==> config.mk <==
export PLATFORM = asap7
export DESIGN_NAME = vec_packer
export DESIGN_NICKNAME = d
export VERILOG_FILES = /design/src/rtl/vec_packer.sv
export SDC_FILE = /design/constraint.sdc
export NUM_CORES = 1
export LEC_CHECK = 0
export BUFFER_PORTS_ARGS = -buffer_cell BUFx2_ASAP7_75t_R
export CAP_MARGIN = 40
export CELL_PAD_IN_SITES_DETAIL_PLACEMENT = 1
export CELL_PAD_IN_SITES_GLOBAL_PLACEMENT = 1
export CORE_UTILIZATION = 48
export CORNER = WC
export DETAILED_ROUTE_END_ITERATION = 10
export PLACE_DENSITY = 0.86
export SYNTH_ARGS = -nofsm -noshare
export SYNTH_HDL_FRONTEND = slang
export SYNTH_SLANG_ARGS = --single-unit
export TNS_END_PERCENT = 50
==> constraint.sdc <==
# times in ps, capacitances in fF
create_clock -name clk -period 2180 [get_ports clk]
set_clock_uncertainty 5 [all_clocks]
set_input_delay 109 -clock clk [delete_from_list [all_inputs] [get_ports clk]]
set_output_delay 109 -clock clk [all_outputs]
set_load 5 [all_outputs]
==> src/rtl/vec_packer.sv <==
// Byte-stream to 255-bit vector packer: 32 little-endian byte beats form one vector,
// held with vec_valid until downstream takes it. Framing violations set a sticky err.
module vec_packer (
    input  logic         clk,
    input  logic         rst,
    input  logic         clear,
    input  logic [7:0]   din,
    input  logic         din_valid,
    input  logic         din_first,
    output logic         din_ready,
    output logic [254:0] vec,
    output logic         vec_valid,
    input  logic         vec_ready,
    output logic [4:0]   beat_cnt,
    output logic         err
);

    typedef enum logic [0:0] {
        ST_FILL = 1'b0,
        ST_HOLD = 1'b1
    } state_t;

    state_t         state_q,     state_d;
    logic           din_ready_q, din_ready_d;
    logic           vec_valid_q, vec_valid_d;
    logic [254:0]   vec_q,       vec_d;
    logic [4:0]     beat_cnt_q,  beat_cnt_d;
    logic           err_q,       err_d;

    logic           accept_s;
    logic [4:0]     slot_s;
    logic [254:0]   vec_pack_s;

    assign accept_s = din_valid & din_ready_q & (state_q == ST_FILL);

    // A first-marker, or any beat arriving with no frame open, lands in slot 0.
    assign slot_s = (din_first || (beat_cnt_q == 5'd0)) ? 5'd0 : beat_cnt_q;

    // Current vector with the incoming byte merged into its slot; slot 31 keeps only din[6:0].
    always_comb begin
        vec_pack_s = vec_q;
        for (int k = 0; k < 31; k++) begin
            vec_pack_s[8*k +: 8] = (slot_s == 5'(k)) ? din : vec_q[8*k +: 8];
        end
        vec_pack_s[254:248] = (slot_s == 5'd31) ? din[6:0] : vec_q[254:248];
    end

    // Next-state and next-output logic; clear overrides everything.
    always_comb begin
        state_d     = state_q;
        din_ready_d = din_ready_q;
        vec_valid_d = vec_valid_q;
        vec_d       = vec_q;
        beat_cnt_d  = beat_cnt_q;
        err_d       = err_q;

        if (clear) begin
            state_d     = ST_FILL;
            din_ready_d = 1'b1;
            vec_valid_d = 1'b0;
            vec_d       = 255'd0;
            beat_cnt_d  = 5'd0;
            err_d       = 1'b0;
        end else begin
            case (state_q)
                ST_FILL: begin
                    din_ready_d = 1'b1;
                    vec_valid_d = 1'b0;
                    if (accept_s) begin
                        vec_d = vec_pack_s;
                        if (din_first && (beat_cnt_q != 5'd0)) begin
                            beat_cnt_d = 5'd1;
                            err_d      = 1'b1;
                        end else if (!din_first && (beat_cnt_q == 5'd0)) begin
                            beat_cnt_d = 5'd1;
                            err_d      = 1'b1;
                        end else if (beat_cnt_q == 5'd31) begin
                            beat_cnt_d  = 5'd0;
                            state_d     = ST_HOLD;
                            din_ready_d = 1'b0;
                            vec_valid_d = 1'b1;
                        end else begin
                            beat_cnt_d = beat_cnt_q + 5'd1;
                        end
                    end else begin
                        vec_d = vec_q;
                    end
                end
                ST_HOLD: begin
                    if (vec_ready) begin
                        state_d     = ST_FILL;
                        din_ready_d = 1'b1;
                        vec_valid_d = 1'b0;
                    end else begin
                        din_ready_d = 1'b0;
                        vec_valid_d = 1'b1;
                    end
                end
                default: begin
                    state_d     = ST_FILL;
                    din_ready_d = 1'b0;
                    vec_valid_d = 1'b0;
                    beat_cnt_d  = 5'd0;
                end
            endcase
        end
    end

    // State and output registers.
    always_ff @(posedge clk or posedge rst) begin
        if (rst) begin
            state_q     <= ST_FILL;
            din_ready_q <= 1'b0;
            vec_valid_q <= 1'b0;
            vec_q       <= 255'd0;
            beat_cnt_q  <= 5'd0;
            err_q       <= 1'b0;
        end else begin
            state_q     <= state_d;
            din_ready_q <= din_ready_d;
            vec_valid_q <= vec_valid_d;
            vec_q       <= vec_d;
            beat_cnt_q  <= beat_cnt_d;
            err_q       <= err_d;
        end
    end

    assign din_ready = din_ready_q;
    assign vec_valid = vec_valid_q;
    assign vec       = vec_q;
    assign beat_cnt  = beat_cnt_q;
    assign err       = err_q;

endmodule
## Word level (Yosys, flattened, before mapping)

Cells that the tools add are included.

- Logic and storage cells: 209
- Output and inout bits: 263
- Bits in registers: 263
- Bits of input ports: 14

- $add $sub $neg: 1
- Reduce and logical (&&, ||, !) cells: 75
- Equality and inequality tests: 33
- Bitwise gates (word level): 3
- Mux-type cells: 61

Operator list:

| operator | count |
|---|---|
| $mux W255 | 3 |
| $mux W8 | 31 |
| $reduce_and A3 Y1 | 33 |
| $eq A5 B5 Y1 const B | 17 |
| $reduce_bool A2 Y1 | 33 |
| $eq A5 B4 Y1 const B | 8 |
| $mux W5 | 7 |
| $eq A5 B3 Y1 const B | 4 |
| $mux W1 | 17 |
| $eq A5 B2 Y1 const B | 2 |
| $logic_not A5 Y1 | 2 |
| $mux W7 | 1 |
| $add A5 B1 Y5 const B | 1 |
| $eq A5 B1 Y1 const B | 1 |
| $reduce_bool A5 Y1 | 1 |
| $pmux W1 S2 | 2 |
| $reduce_bool A3 Y1 | 1 |
| $and A1 B1 Y1 | 2 |
| $logic_and A1 B1 Y1 | 2 |
| $ne A2 B2 Y1 const B | 1 |
| $reduce_and A2 Y1 | 1 |
| $logic_not A1 Y1 | 1 |
| $logic_or A1 B1 Y1 | 1 |
| $not A1 Y1 | 1 |

## Logic depth before layout (Yosys ltp)

Gate-level depths: netlist of run 1.

- Depth in word-level cells: 8
- Mapped depth: 8
- Mapped depth without buffers: 4

## Worst setup path after synthesis of run 1

No wires, ideal clock.

- Path kind: input to register
- From: in din_first
- To: reg vec_q[248], in the netlist vec[248]
- Path slack: 1733.7 ps
- Setup time: 33.3 ps
- Required time: 2141.7 ps
- Stages: 7
- Data arrival time: 408.0 ps
- Path buffers: 3
- Path through: BUFx6f OR2x2 OR4x1 BUFx6f NOR2x1 OA211x2 BUFx2

- Word-level cells in the longest chain between the ends: 5

Ends and longest elaborated chain:

| what | line | text |
|---|---|---|
| start, declared | 9 | `input logic din_first,` |
| $logic_or A1 B1 Y1 | 37 | `assign slot_s = (din_first \|\| (beat_cnt_q == 5'd0)) ? 5'd0 : beat_cnt_q;` |
| $mux W5 | 37 |  |
| $eq A5 B5 Y1 | 45 | `vec_pack_s[254:248] = (slot_s == 5'd31) ? din[6:0] : vec_q[254:248];` |
| $reduce_bool A2 Y1 (no line) | -- |  |
| $reduce_and A3 Y1 (no line) | -- |  |
| end signal, assigned | 122 | `vec_q <= vec_d;` |
| end, declared | 26 | `logic [254:0] vec_q, vec_d;` |

No other way between the ends.
A chain may end at the register's enable or synchronous reset.

## Final worst setup path of run 1

- From: reg beat_cnt_q[0], in the netlist beat_cnt[0]
- To: reg vec_q[200], in the netlist vec[200]

- Word-level cells in the longest chain between the ends: 6

Ends and longest elaborated chain:

| what | line | text |
|---|---|---|
| start, declared | 27 | `logic [4:0] beat_cnt_q, beat_cnt_d;` |
| start signal, assigned | 123 | `beat_cnt_q <= beat_cnt_d;` |
| $logic_not A5 Y1 | 37 |  |
| $logic_or A1 B1 Y1 | 37 |  |
| $mux W5 (*) | 37 |  |
| $eq A5 B5 Y1 (*) | 43 | `vec_pack_s[8*k +: 8] = (slot_s == 5'(k)) ? din : vec_q[8*k +: 8];` |
| $reduce_bool A2 Y1 (no line) (*) | -- |  |
| $reduce_and A3 Y1 (no line) (*) | -- |  |

Mark *: on every way between the ends. The rest lies on a longest branch, timed or not.

==> flow_metrics.tcl, run 1 <==
set metrics [dict create \
    syn_inst 1514 \
    core_um2 412 \
    period_share 0.294 \
    area_delta_synth_final_pct 16.6 \
    tns_ps 0 \
    max_freq_mhz 1560 \
    drt_wl_total_um 5520 \
    final-max-slew-violation-count 0 \
    mostFrequentLayoutCell "BUFx2" \
    period_minus_slack_ps 641 \
    cts.sinks 263 \
    required_ps 2277 \
    track_usage 0.129 \
    p_total_mw 0.174 \
    viasPerCell 7.45 \
    leakage_nw 2650 \
    place_congestion 0.561 \
    wire_per_inst_um 2.61 \
    numCtsBuffers 34 \
    grt_max_degree 79 \
    diodes 0 \
    synthDistinctLibCells 27 \
    num-nets-final 1955 \
    cts_resized 0 \
    first_pass_iters 4 \
    tightest_slew_ps 261 \
    critPathKind "register to register" \
    clk_pin_slew_ps 23 \
    clk_latency_ps 137 \
    netlist_area_um2 200 \
    port_buffers 276 \
    path_max_fanout 40 \
    die_w_um 22.4 \
    io-pin-count 277 \
    htree_num_levels 2 \
    maxCapViolations 0 \
    power_density_nw_per_um2 747 \
    slew_headroom 0.184 \
    cts_setup_buffers 0 \
    rows 75 \
    cp_data_arrival_time_ps 738 \
    start_util 0.486 \
    dp_hpwl_um 3680 \
    busiest_layer "M2" \
    ant_nets 0 \
    cts_tree "done" \
    m3_usage 0.268 \
    avgSynthCellArea_um2 0.132 \
    cts_root_buffer "BUFx4" \
    globalRoutem2Util 0.304 \
    drc 0 \
    cts_buffer_depth 3 \
    drive_above_1_share 0.216 \
    grt_pass1_wl_um 8340 \
    overflow 0 \
    synth_top_area_frac 0.498 \
    yosysTopAreaCell "DFFASRHQNx1" \
    hold_viol 0 \
    crit_path_start_kind "register" \
    grtUsagem4 0.0349 \
    ir_worst_vdd_v 0.000275 \
    fillers 3044 \
    synthTopCellsByArea "DFFASRHQNx1 50%, AO21x1 10%, NOR2x1 9.3%" \
    ys_seq_elements 263 \
    rsz0062_at_grt "no" \
    die_y_um 22.4 \
    die-area_um2 503 \
    seq_area_frac_synth 0.498 \
    drt_iter0_markers 405 \
    setup_viol 0 \
    yosysWarnings 1 \
    status "finished, final reports clean" \
    min-delay-path-class "primary input to async pin" \
    grt_pass1_vias 14574 \
    most-common-layout-cells "299 x BUFx2, 263 x INVx1, 263 x DFFASRHQNx1, 263 x TIEHIx1, 236 x AO21x1" \
    worstSetupEndpointType "register" \
    vias 15728 \
]
-- cell type report --
type                    count  area, um^2  share of cell area
clock buffers              56        7.80              0.0334
clock inverters             1      0.0875            0.000375
inverters                 268        11.8              0.0507
multi-input cells         818        76.3               0.327
flip-flops and latches    263        99.7               0.427
well taps                 150        4.37              0.0187
tie cells                 263        11.5              0.0493
repair buffers            293        21.8              0.0935
-- sequential cells by signal, summed over array words and instances (netlist names) --
name and cells:
beat_cnt 5, din_ready 1, err 1, vec 255, vec_valid 1
-- report_power, final --
part           switching [mW]  leakage, nW  internal, mW  total [mW]
sequential           0.000510          476        0.0620      0.0630
combinational          0.0161         2040       0.00281      0.0209
clock                  0.0392          140        0.0511      0.0905
-- worst paths after layout --
path | slack (ps) | cells after the start | from | end
max | 1539 | 5 | beat_cnt[0] | vec[200]
min | 19 | 2 | rst | vec[143]
max reg2reg | 1539 | 5 | beat_cnt[0] | vec[200]
min reg2reg | 81 | 1 | err | err
max in group asynchronous | 1924 | 3 | rst | vec[167]
min in group clk | 27 | 2 | clear | vec_valid
-- kinds of logic (layout without fill, tap and decap cells) --
kind of cell / count (synthesis) / count (layout) / synth area share
DFF: 263 / 263 / 0.498
AOI/OAI and AO/OA: 282 / 282 / 0.131
other: 1 / 263 / 0.000218
buffers and inverters: 432 / 618 / 0.121
and+or+nand+nor: 536 / 536 / 0.250
-- cell usage after synthesis --
cell,n
BUFx2,147
AND4x1,153
NOR3x1,2
BUFx3,13
OR2x2,12
AOI21x1,2
AND5x2,1
INVx1,265
INVx2,3
AND2x4,1
BUFx6f,4
AO21x1,236
AND3x1,77
OA211x2,40
OR5x1,2
NOR2x1,212
DFFASRHQNx1,263
AOI211x1,2
OR4x1,3
TIEHIx1,1
OR3x1,35
AND2x2,13
AO31x2,1
OAI21x1,1
NAND3x1,4
AND5x1,3
NAND2x1,18
-- per-stage QoR --
| stage | hold WS, ps | instance area, um^2 | utilization | setup WS, ps | instances |
|---|---|---|---|---|---|
| finish | 19.4 | 233 | 0.566 | 1539 | 2112 |
| global route | 12.7 | 233 | 0.566 | 1524 | 2112 |
| CTS | 0.403 | 233 | 0.566 | 1557 | 2111 |
| detailed placement | 82.2 | 225 | 0.547 | 1563 | 2054 |
| global placement | 82.4 | 225 | 0.547 | 1565 | 2054 |
| floorplan | 76.7 | 212 | - | 787 | 1776 |
-- what timing repair did --
action / CTS / global route
endpoints found under the setup margin: 0 / 0
hold buffers: 0 / 1
endpoints found under the hold margin: 0 / 1
-- routing by layer --
metal	wire, um	share of wire
M7	0	0
M6	0	0
M5	168	0.030
M4	659	0.12
M3	2760	0.50
M2	1930	0.35
-- worst max-delay path: stages, from the launching register on --
cell,delay (ps)
DFFASRHQNx1,147
INVx2,46
AND2x2,105
BUFx2,153
AND4x1,86
AO21x1,31
(Power assumes the default switching activity.)
==> run 2: changes to the inputs <==
CORE_UTILIZATION = 41   (was 48)
PLACE_DENSITY = 0.78   (was 0.86)
clock period = 570 ps   (was 2180 ps; I/O delays follow)
==> flow_metrics.tcl, run 2 (synthesized netlist as in run 1, its figures left out) <==
set metrics [dict create \
    place_congestion 0.545 \
    viasPerCell 7.28 \
    hold_buffers 26 \
    start_util 0.415 \
    wire_per_inst_um 2.67 \
    required_ps 673 \
    intPower_mw 0.433 \
    vias 15590 \
    slew_headroom 0.239 \
    path_max_fanout 27 \
    drt_iter0_markers 324 \
    die_w_um 24.1 \
    worstSetupEndpointType "register" \
    cts_root_buffer "BUFx8" \
    fillers 3368 \
    cts.sinks 263 \
    largest_reg_flops 255 \
    period_share 0.905 \
    power.switching_mw 0.218 \
    place_area_um2 228 \
    area_delta_synth_final_pct 18.4 \
    cts_tree "done" \
    cts_buffer_depth 3 \
    tns_ps 0 \
    p_seq_frac 0.366 \
    period_minus_slack_ps 516 \
    rsz0062_at_grt "no" \
    io-pin-count 277 \
    ant_nets 0 \
    mostFrequentLayoutCell "BUFx2" \
    clk_pin_slew_ps 29 \
    tightest_slew_ps 244 \
    maxCapViolations 0 \
    core_um2 482 \
    grt_max_degree 73 \
    hold_viol 0 \
    setup_viol 0 \
    comb_power_share 0.123 \
    grt_pass1_wl_um 8560 \
    sw_frac_of_total 0.334 \
    min-delay-path-class "primary input to register" \
    numCtsBuffers 17 \
    die-area_um2 581 \
    leakage_nw 2750 \
    rows 81 \
    drt_wl_total_um 5730 \
    track_usage 0.115 \
    htree_num_levels 1 \
    die_y_um 24.1 \
    first_pass_iters 4 \
    ir_worst_vdd_v 0.00220 \
    cts_setup_buffers 0 \
    cp-startpoint "din_ready" \
    dpl.cell_count 2089 \
    most-common-layout-cells "316 x BUFx2, 263 x INVx1, 263 x DFFASRHQNx1, 263 x TIEHIx1, 236 x AO21x1" \
    pwr-share-clk 0.511 \
    hp-start "clear" \
    rr_startpoint "din_ready" \
    finalInstanceArea_um2 237 \
    diodes 0 \
    crit_path_start_kind "register" \
    clk_latency_ps 123 \
    r2r_setup_slack_ps 54 \
    finalNonFillerCells 2142 \
    dp_hpwl_um 3820 \
    num-nets-final 1986 \
    critPathKind "register to register" \
    port_buffers 276 \
    max_freq_mhz 1940 \
    drive_above_1_share 0.223 \
    status "finished, final reports clean" \
    final-max-slew-violation-count 0 \
    drc 0 \
    grt_pass1_vias 14493 \
    overflow 0 \
    cp_data_arrival_time_ps 619 \
    power_density_nw_per_um2 2760 \
]
## run 2: changes by cell type in the layout (fill, tap and decap cells not counted), moves of 2 or more
cell | before | now
BUFx6f | 1 | 9
BUFx4 | 5 | 0
BUFx2 | 299 | 316
BUFx3 | 2 | 5
BUFx10 | 0 | 3
BUFx16f | 0 | 14
INVx4 | 2 | 0
BUFx8 | 36 | 8
BUFx5 | 6 | 10
## run 2: power by group through the flow
stage | logic (mW) | registers, mW | clock network [mW]
6_report | 0.0804 | 0.240 | 0.334
5_1_grt | 0.0849 | 0.240 | 0.349
4_1_cts | 0.0799 | 0.240 | 0.336
3_5_place_dp | 0.0773 | 0.245 | 0
3_3_place_gp | 0.0769 | 0.245 | 0
2_1_floorplan | 0.0632 | 0.244 | 0
## run 2: final cells by class
type                    instances  area, um^2  share of cell area
well taps                     162        4.72              0.0199
repair buffers                341        26.2               0.111
clock buffers                  24        6.23              0.0263
tie cells                     263        11.5              0.0485
clock inverters                 3       0.525             0.00221
inverters                     268        11.9              0.0503
flip-flops and latches        263        99.7               0.421
multi-input cells             818        76.3               0.322
## run 2: path summary, 6_finish.rpt
check                      cells past startpoint  endpoint
hold reg to reg                                1       err
hold / removal                                 4  vec[181]
max in group asynchronous                      5  vec[211]
setup / recovery                               6   vec[59]
min in group asynchronous                      5    vec[5]
setup reg to reg                               6   vec[59]
## run 2: worst max-delay path: stages, from the launching register on
cell         delay (ps)
DFFASRHQNx1         114
INVx1                58
BUFx2                54
AND5x1               60
BUFx2                86
NAND2x1              66
AO21x1               49
## run 2: layer usage
layer  wire length [um]  vias up  global-route usage  part of all wire
M7                    0        -                   0                 0
M6                    0        0                   0                 0
M5                  144        0              0.0178             0.025
M4                  608      163              0.0274              0.11
M3                 2810     1180               0.240              0.49
M2                 2160     8706               0.279              0.38
M1                    -     5541                   -                 -
## run 2: stage by stage
stage          utilization  hold WS (ps)  setup WS (ps)  power (mW)
2_1_floorplan            -          42.4            125       0.307
3_3_place_gp         0.474          68.0           80.4       0.322
3_5_place_dp         0.474          70.0           70.2       0.323
4_1_cts              0.492          2.96           62.7       0.656
5_1_grt              0.492          4.97           37.3       0.673
6_report             0.492          4.62           54.2       0.654
==> run 3: changes to the inputs <==
PLACE_DENSITY = 0.87   (was 0.78)
==> flow_metrics.tcl, run 3 (synthesized netlist as in run 1, its figures left out) <==
set metrics [dict create \
    status "finished, final reports clean" \
    max_stage_delay_ps 144 \
    largest_reg_flops 255 \
    grt_pass1_vias 14820 \
    clk_pin_slew_ps 26 \
    ff_latch_area_um2 99.7 \
    core_um2 482 \
    p_total_mw 0.653 \
    cts.sinks 263 \
    ir_worst_vdd_v 0.00274 \
    grt_pass1_wl_um 8650 \
    required_ps 672 \
    overflow 0 \
    worstSetupEndpointType "register" \
    multi_input_area_um2 76.3 \
    htree_num_levels 1 \
    area_delta_synth_final_pct 18.0 \
    hold_viol 0 \
    rsz0062_at_grt "no" \
    critPathKind "register to register" \
    diodes 0 \
    place_congestion 0.544 \
    crit_chain "AND2x4, AND4x1, NAND2x1, OA211x2" \
    cts_root_buffer "BUFx8" \
    drt_iter0_markers 376 \
    wire_per_inst_um 2.69 \
    first_pass_iters 4 \
    crit_buf_inv 0 \
    cp_data_arrival_time_ps 650 \
    maxCapViolations 0 \
    cts_setup_buffers 0 \
    tns_ps 0 \
    die_w_um 24.1 \
    final-max-slew-violation-count 0 \
    vias 15806 \
    io-pin-count 277 \
    power_density_nw_per_um2 2760 \
    clk_latency_ps 128 \
    die_y_um 24.1 \
    start_util 0.415 \
    crit_path_start_kind "register" \
    track_usage 0.116 \
    numCtsBuffers 17 \
    viasPerCell 7.39 \
    most-common-layout-cells "313 x BUFx2, 263 x INVx1, 263 x DFFASRHQNx1, 263 x TIEHIx1, 236 x AO21x1" \
    fillers 3324 \
    drt_wl_total_um 5760 \
    mostFrequentLayoutCell "BUFx2" \
    dp_hpwl_um 3790 \
    r2r_setup_slack_ps 22 \
    period_share 0.962 \
    path_max_fanout 23 \
    period_minus_slack_ps 548 \
    drive_above_1_share 0.221 \
    min-delay-path-class "primary input to register" \
    slowest_stage "DFFASRHQNx1" \
    hold_buffers 27 \
    tightest_slew_ps 271 \
    cp_top_family "simple AND/OR/NAND/NOR gates" \
    leakage_nw 2730 \
    cts_buffer_depth 3 \
    slew_headroom 0.152 \
    ant_nets 0 \
    num-nets-final 1979 \
    drc 0 \
    max_freq_mhz 1820 \
    rows 81 \
    grt_max_degree 72 \
    setup_viol 0 \
    die-area_um2 581 \
    cts_tree "done" \
    port_buffers 276 \
]
## run 3: per-stage QoR
stage	util	instances	worst slack, ps	hold slack, ps	cell area, um^2
CTS	0.490	2138	36.9	1.27	236
global placement	0.472	2081	67.7	66.9	227
finish	0.490	2138	21.8	2.53	236
floorplan	-	1776	125	42.4	212
global route	0.490	2138	13.5	1.05	236
detailed placement	0.472	2081	49.4	68.4	227
## run 3: worst reg2reg max path: stages, from the launching register on
cell and delay [ps]:
DFFASRHQNx1 144, AND2x4 77, AND4x1 144, NAND2x1 85
OA211x2 74
## run 3: report_power, final
group          internal [mW]  switching, mW  total [mW]
Sequential             0.237        0.00188       0.239
Combinational         0.0141         0.0637      0.0799
Clock                  0.176          0.158       0.334
Total                  0.427          0.223       0.653
## run 3: layout make-up
class	instances	area share
Inverter	268	0.0505
Timing Repair Buffer	334	0.107
Clock inverter	7	0.00364
Sequential cell	263	0.422
Clock buffer	23	0.0252
Tap cell	162	0.0200
Multi-Input combinational cell	818	0.323
Tie cell	263	0.0487
## run 3: routing by layer
layer	up-vias	wire, um	GRT usage
M7	-	0	0
M6	0	2	0
M5	2	152	0.0192
M4	184	708	0.0330
M3	1316	2820	0.240
M2	8774	2080	0.278
M1	5530	-	-
## run 3: final timing paths
kind | startpoint | endpoint | cells after the start
min reg2reg | vec[1] | vec[1] | 2
min in group asynchronous | rst | vec[7] | 5
max | beat_cnt[0] | vec[195] | 4
max in group asynchronous | rst | vec[198] | 5
max reg2reg | beat_cnt[0] | vec[195] | 4
min | din[7] | vec[127] | 4
